**src/rtl/pipe_reg.sv**
```systemverilog
// Elastic DEPTH-stage pipeline register with valid/ready handshake, flush and occupancy count.
// Optional per-stage parity bit when PIPE_REG_PARITY_EN is defined.
module pipe_reg #(
  parameter int WIDTH = 32,
  parameter int DEPTH = 2
) (
  input  logic                       clk,
  input  logic                       rst,
  input  logic                       flush,
  input  logic                       in_valid,
  input  logic [WIDTH-1:0]           in_data,
  output logic                       in_ready,
  output logic                       out_valid,
  output logic [WIDTH-1:0]           out_data,
  input  logic                       out_ready,
  output logic [$clog2(DEPTH+1)-1:0] count,
  input  logic                       err_inj,
  output logic                       out_perr
);

  localparam int CW = $clog2(DEPTH+1);

  logic [DEPTH-1:0] v_reg;
  logic [WIDTH-1:0] d_reg [DEPTH];
  logic [CW-1:0]    count_reg;

  logic [DEPTH-1:0] adv;
  logic [DEPTH-1:0] src_v;
  logic [WIDTH-1:0] src_d [DEPTH];
  logic             accept;
  logic             deliver;

  // A stage may advance if it is empty or everything downstream of it moves.
  always_comb begin
    adv = '0;
    adv[DEPTH-1] = !v_reg[DEPTH-1] | out_ready;
    for (int i = DEPTH-2; i >= 0; i--) begin
      adv[i] = !v_reg[i] | adv[i+1];
    end
  end

  assign in_ready = adv[0] & !flush;
  assign accept   = in_valid & in_ready;
  assign deliver  = v_reg[DEPTH-1] & out_ready;

  genvar gi;
  generate
    for (gi = 0; gi < DEPTH; gi++) begin : g_src
      if (gi == 0) begin : g_first
        assign src_v[gi] = accept;
        assign src_d[gi] = in_data;
      end else begin : g_chain
        assign src_v[gi] = v_reg[gi-1];
        assign src_d[gi] = d_reg[gi-1];
      end
    end
  endgenerate

  always_ff @(posedge clk) begin
    if (rst) begin
      v_reg     <= '0;
      count_reg <= '0;
      for (int i = 0; i < DEPTH; i++) begin
        d_reg[i] <= '0;
      end
    end else if (flush) begin
      v_reg     <= '0;
      count_reg <= '0;
    end else begin
      for (int i = 0; i < DEPTH; i++) begin
        if (adv[i]) begin
          v_reg[i] <= src_v[i];
          if (src_v[i]) begin
            d_reg[i] <= src_d[i];
          end
        end
      end
      case ({accept, deliver})
        2'b10:   count_reg <= count_reg + 1'b1;
        2'b01:   count_reg <= count_reg - 1'b1;
        default: count_reg <= count_reg;
      endcase
    end
  end

  assign out_valid = v_reg[DEPTH-1];
  assign out_data  = d_reg[DEPTH-1];
  assign count     = count_reg;

`ifdef PIPE_REG_PARITY_EN
  logic [DEPTH-1:0] p_reg;
  logic [DEPTH-1:0] src_p;

  generate
    for (gi = 0; gi < DEPTH; gi++) begin : g_psrc
      if (gi == 0) begin : g_first
        assign src_p[gi] = (^in_data) ^ err_inj;
      end else begin : g_chain
        assign src_p[gi] = p_reg[gi-1];
      end
    end
  endgenerate

  // Parity travels with the data word; flush leaves it untouched like the data.
  always_ff @(posedge clk) begin
    if (rst) begin
      p_reg <= '0;
    end else if (!flush) begin
      for (int i = 0; i < DEPTH; i++) begin
        if (adv[i] && src_v[i]) begin
          p_reg[i] <= src_p[i];
        end
      end
    end
  end

  assign out_perr = out_valid & (p_reg[DEPTH-1] != (^out_data));
`else
  logic unused_err_inj;
  assign unused_err_inj = err_inj;
  assign out_perr       = 1'b0;
`endif

endmodule

```
**config.mk**
```make
export PLATFORM = asap7
export DESIGN_NAME = pipe_reg
export DESIGN_NICKNAME = d
export VERILOG_FILES = /design/src/rtl/pipe_reg.sv
export SDC_FILE = /design/constraint.sdc
export NUM_CORES = 1
export LEC_CHECK = 0
export ABC_AREA = 1
export BUFFER_PORTS_ARGS = -buffer_cell BUFx2_ASAP7_75t_R
export CAP_MARGIN = 0
export CORE_UTILIZATION = 35
export CORNER = TC
export CTS_CLUSTER_SIZE = 25
export DETAILED_ROUTE_END_ITERATION = 12
export HOLD_SLACK_MARGIN = 6.0
export SYNTH_ARGS = -nofsm -noshare
export SYNTH_HDL_FRONTEND = slang
export SYNTH_SLANG_ARGS = --single-unit
export TNS_END_PERCENT = 1
```
**constraint.sdc**
```tcl
# times in ps, capacitances in fF
create_clock -name clk -period 250 [get_ports clk]
set_input_delay 75 -clock clk [delete_from_list [all_inputs] [get_ports clk]]
set_output_delay 75 -clock clk [all_outputs]
set_load 2 [all_outputs]
```
==> impl_metrics.toml, run 1 <==
[global_routing]
globalRouteTotalUtil_pct = 5.60
grt_pass1_wl_mm = 1.26
grt_overflow = 0
grt_max_degree = 35
grt_pass1_vias = 2689

[yosys]
synth_comb_area_leader = "compound AO/OA/AOI/OAI gates"
netlist_area_um2 = 44.1
synth_warnings = 1
ys_seq_area_share_pct = 45.0
synth_compound_area_share_pct = 30.6
syn_avg_cell_area_um2 = 0.137
netlist.area_leader.share_pct = 45.0
synthCells = 322
synth_cell_types = 20
synth.ff_latch_count = 68
synthSimpleGateAreaFrac_pct = 10.1
ys_top_cells_by_area = "DFFHQNx1 (45%), OAI21x1 (18%), OAI22x1 (11%), BUFx2 (8.1%), OR3x1 (6.4%)"
synthXorXnorAreaFrac_pct = 0
yosysTopAreaCell = "DFFHQNx1"
syn-num-nets = 360
synth_fa_ha_area_share_pct = 0

[setup_path]
crit_type = "reg -> reg"
reg2reg_slack_ps = -7
r2r_start = "v_reg[1]"
timing.critical_path.fanout_max = 27
regToRegEndpoint = "d_reg[0][14]"
ff2ff_path_depth = 8
crit_required_ps = 298
arrival_ps = 305
end_kind = "flop"
cp-start-kind = "flop"

[clocking]
root_buffer = "BUFx4"
clock_path_buffers = 2
clock_latency_ps = 61
clock-sinks = 68
clkTransAtPathRegs_ps = 22
htreeDepth = 3
cts_buffers = 9
cts_hold_buf = 0
cts_tree = "done"

[layout]
drive_above_1_share_pct = 31.3
fin_nets = 407
syn_to_final_growth_pct = 16.8
antenna_cells = 0
largest_reg_flops = 64

[sta]
fin_crit_sh_pct = 103
whs_ps = 28.8
fin_ws_ps = -6.87
finalSetupTns_ps = -57.6
fmax_mhz = 3890
fin_crit_ps = 257
timing.final.hold_violations = 0
fin_skew_ps = 3.63
worst_slew_pin_slew_ps = 78.3
slew_violations = 0
slew_headroom_pct = 75.5
rsz0062_at_grt = "true"
setup_viol_count_final = 11

[drt]
drc = 0
via_count = 2821
wl_per_cell_um = 1.68
totalWireLength_um = 768
dr.pass1.iters = 2
viasPerCell = 6.19
dr.first_iter.drc_count = 51
ant_nets = 0

[power_and_ir_drop]
irDropWorstVdd_mv = 5.09
powerDensity_nw_per_um2 = 11900
leakage_nw = 45.8
finalPower_mw = 0.611

[min_path]
min_path_type = "in -> reg"
min_to = "d_reg[0][24]"
whs_path_depth = 3
min_from = "in_data[24]"

[die]
die_w_um = 13.2
die_y_um = 13.2
core_area_um2 = 124
initial_utilization_pct = 35.6
die-area_um2 = 175
fp-row-count = 41
io_pins = 75

[placed_design]
io_buffers = 72
gp_congestion = 0.497
post-dp-hpwl_um = 536

[status]
violations = "negative setup slack"
status = "complete, but fails checks"

[job]
cap_violations = 0
[routing by layer]
metal / vias to the layer above / GRT usage (%) / wire (um)
M7: - / 0 / 0
M6: 0 / 0 / 0
M5: 0 / 2.93 / 45
M4: 45 / 2.51 / 58
M3: 121 / 9.95 / 339
M2: 1516 / 12.4 / 325
M1: 1139 / - / -
[synth_stat cells, drive strengths merged]
| cell type | number |
|---|---|
| INV | 42 |
| OR3 | 32 |
| AO21 | 1 |
| AOI21 | 4 |
| AND2 | 2 |
| NOR3 | 1 |
| TIELO | 1 |
| BUF | 56 |
| OA21 | 3 |
| DFFHQN | 68 |
| NAND2 | 6 |
| NOR2 | 4 |
| NAND3 | 2 |
| OAI22 | 32 |
| AOI22 | 1 |
| OAI21 | 67 |
[repair_timing]
action | in CTS | in global routing
resized for setup | 6 | 4
setup buffers | 4 | 0
pin swaps | 1 | 18
endpoints found under the setup margin | 2 | 35
[kinds of logic (layout without fill, tap and decap cells)]
logic type,Yosys count,after routing
AOI/OAI and AO/OA,108,108
buffers and inverters,98,150
DFF,68,68
and+or+nand+nor,47,47
other,1,1
[cell type report]
class / count / area (um^2)
flip-flops and latches: 68 / 19.8
inverters: 42 / 1.90
tie cells: 1 / 0.0437
multi-input cells: 155 / 17.9
clock inverters: 1 / 0.0729
repair buffers: 92 / 7.84
well taps: 82 / 2.39
clock buffers: 15 / 1.44
fillers: 635 / 72.3
[worst max-delay path, stage by stage, from the launching register on]
cell	delay, ps
DFFHQNx1	64
NOR2x2	16
AOI21x1	14
BUFx3	22
BUFx6f	16
AND2x4	22
BUFx10	29
OR3x1	39
OAI21x1	9
[worst max-delay path by stage]
| stage | from | to | slack [ps] | cells after the start |
|---|---|---|---|---|
| 6_report | v_reg[1] | d_reg[0][14] | -7 | 8 |
| 5_1_grt | v_reg[1] | in_ready | -16 | 3 |
| 4_1_cts | v_reg[1] | in_ready | -9 | 3 |
| 3_5_place_dp | out_ready | d_reg[0][51] | -5 | 8 |
| 3_3_place_gp | out_ready | d_reg[0][48] | -4 | 8 |
| 2_1_floorplan | out_ready | d_reg[0][10] | 3 | 7 |
[where the power goes]
part           total (mW)  internal, mW  switching, mW
clock network       0.205        0.0962          0.108
registers           0.336         0.331        0.00509
logic              0.0703        0.0284         0.0418
[layout by cell type (no fill, tap or decap), types with 2 or more instances in the layout]
cell / count
NAND3x1: 2
NOR2x1: 3
BUFx6f: 9
BUFx4: 9
OR3x1: 32
BUFx2: 74
OA21x2: 3
OAI21x1: 67
AOI21x1: 4
INVx2: 2
INVx1: 39
OAI22x1: 32
BUFx4f: 2
DFFHQNx1: 68
BUFx3: 11
INVx3: 2
NAND2x1: 6
[stage by stage]
step                std cells  utilization (%)  instance area, um^2  setup slack, ps
floorplan                 322                -                 44.1             2.50
CTS                       456             41.4                 51.3            -8.74
finish                    456             41.6                 51.5            -6.87
global route              456             41.6                 51.5            -16.4
global placement          437             39.9                 49.4            -4.36
detailed placement        437             39.9                 49.4            -5.14
Note: power is estimated with default switching activity, not from simulation.
==> run 2: changes to the inputs <==
- MAX_ROUTING_LAYER: unset -> M5
==> run 2 against run 1 <==
  * The run still ends with negative setup slack unresolved
  * Register-to-register slack better by 4 ps
  * Setup slack worse by 2.2 ps
  * Worst hold slack worse by 0.79 ps
  * Critical path type is now reg -> out
  * Critical endpoint is now in_ready
  * Largest cell class unchanged
==> impl_metrics.toml, run 2 (synthesis results as in run 1) <==
[status]
status = "complete, but fails checks"
violations = "negative setup slack"

[clocking]
cts_tree = "done"
clkTransAtPathRegs_ps = 23
cts_buffers = 9
clock_latency_ps = 62
htreeDepth = 3
clock_path_buffers = 2
cts_hold_buf = 0
clock-sinks = 68
root_buffer = "BUFx4"

[setup_path]
crit_type = "reg -> out"
crit_family = "flip-flops"
cp-start-kind = "flop"
arrival_ps = 184
slowest_stage = "DFFHQNx1"
path_cells = "NOR2x2, AOI21x1, BUFx3"
worst-path-buf-inv = 1
crit_required_ps = 175
max_stage_delay_ps = 65
end_kind = "primary output"
timing.critical_path.fanout_max = 2

[drt]
dr.first_iter.drc_count = 72
dr.pass1.iters = 2
viasPerCell = 6.11
wl_per_cell_um = 1.68
ant_nets = 0
drc = 0
totalWireLength_um = 764
via_count = 2786

[sta]
fin_crit_ps = 259
timing.final.hold_violations = 0
slew_violations = 0
worst_slew_pin_slew_ps = 74.4
fin_crit_sh_pct = 104
fin_skew_ps = 3.99
setup_viol_count_final = 9
fin_ws_ps = -9.07
rsz0062_at_grt = "true"
slew_headroom_pct = 76.8
fmax_mhz = 3860

[layout]
nFillCells = 606
drive_above_1_share_pct = 30.7
fin_nets = 407
seqCellArea_um2 = 19.8
multiInputGateArea_um2 = 17.9
largest_reg_flops = 64
final_common_cell = "BUFx2"
antenna_cells = 0
final_cell_mix = "BUFx2 (71), DFFHQNx1 (68), OAI21x1 (67), INVx1 (41)"
syn_to_final_growth_pct = 18.0

[power_and_ir_drop]
finalPower_mw = 0.678
irDropWorstVdd_mv = 6.12
leakage_nw = 46.7
powerDensity_nw_per_um2 = 13000

[global_routing]
grt_max_degree = 35
globalRouteTotalUtil_pct = 7.52
grt_pass1_wl_mm = 1.31
grt_overflow = 0
grt_pass1_vias = 2767

[job]
cap_violations = 0

[die]
fp-row-count = 41
die-area_um2 = 175
die_y_um = 13.2
initial_utilization_pct = 35.6
io_pins = 75
die_w_um = 13.2
core_area_um2 = 124

[placed_design]
post-dp-hpwl_um = 537
gp_congestion = 0.512
io_buffers = 72
dp_slack_ps = -5.16

[min_path]
min_path_type = "in -> reg"
==> run 2: worst paths after layout <==
| path | startpoint | to | slack, ps | cells after the start |
|---|---|---|---|---|
| worst max-delay path | v_reg[1] | in_ready | -9 | 3 |
| worst min-delay path | in_data[27] | d_reg[0][27] | 28 | 3 |
| worst max register to register | v_reg[1] | d_reg[0][5] | -3 | 8 |
| worst min register to register | d_reg[0][30] | d_reg[0][62] | 49 | 1 |
==> run 2: report_power, final <==
part	total, mW	switching (mW)	internal [mW]	leakage (nW)
clock network	0.272	0.114	0.157	2.82
registers	0.336	0.00508	0.331	15.0
logic	0.0704	0.0420	0.0283	28.9
total	0.678	0.161	0.517	46.7
==> run 2: per-layer routing <==
| metal | track usage (%) | routed length (um) |
|---|---|---|
| M3 | 10.4 | 356 |
| M6 | - | 0 |
| M5 | 2.65 | 35 |
| M4 | 2.21 | 59 |
| M7 | - | 0 |
| M2 | 13.2 | 313 |
==> run 2: metrics by stage <==
| step | utilization (%) | cell area, um^2 | std cells | TNS [ps] | hold slack, ps |
|---|---|---|---|---|---|
| after floorplan | - | 44.1 | 322 | 0 | 50.0 |
| after global placement | 40.0 | 49.4 | 438 | -89.4 | 51.0 |
| after detailed placement | 40.0 | 49.4 | 438 | -113 | 51.5 |
| after CTS | 42.0 | 52.0 | 456 | -34.9 | 26.1 |
| after global routing | 42.0 | 52.0 | 456 | -348 | 24.1 |
| final | 42.0 | 52.0 | 456 | -33.0 | 28.0 |
==> run 2: worst min-delay path: stages <==
cell and delay [ps]:
BUFx2 16, OAI21x1 7, OAI21x1 8
==> run 2: layout make-up <==
type,instances,share of cell area [%]
Clock inverter,1,0.140
Sequential cell,68,38.1
Tie cell,1,0.0841
Inverter,42,3.59
Tap cell,82,4.60
Timing Repair Buffer,92,15.0
Clock buffer,15,3.98
Multi-Input combinational cell,155,34.5
==> run 2: repair_timing <==
action | CTS | global route
setup buffers | 3 | 0
resized for setup | 7 | 0
pin swaps | 9 | 15
setup endpoints to repair | 2 | 35
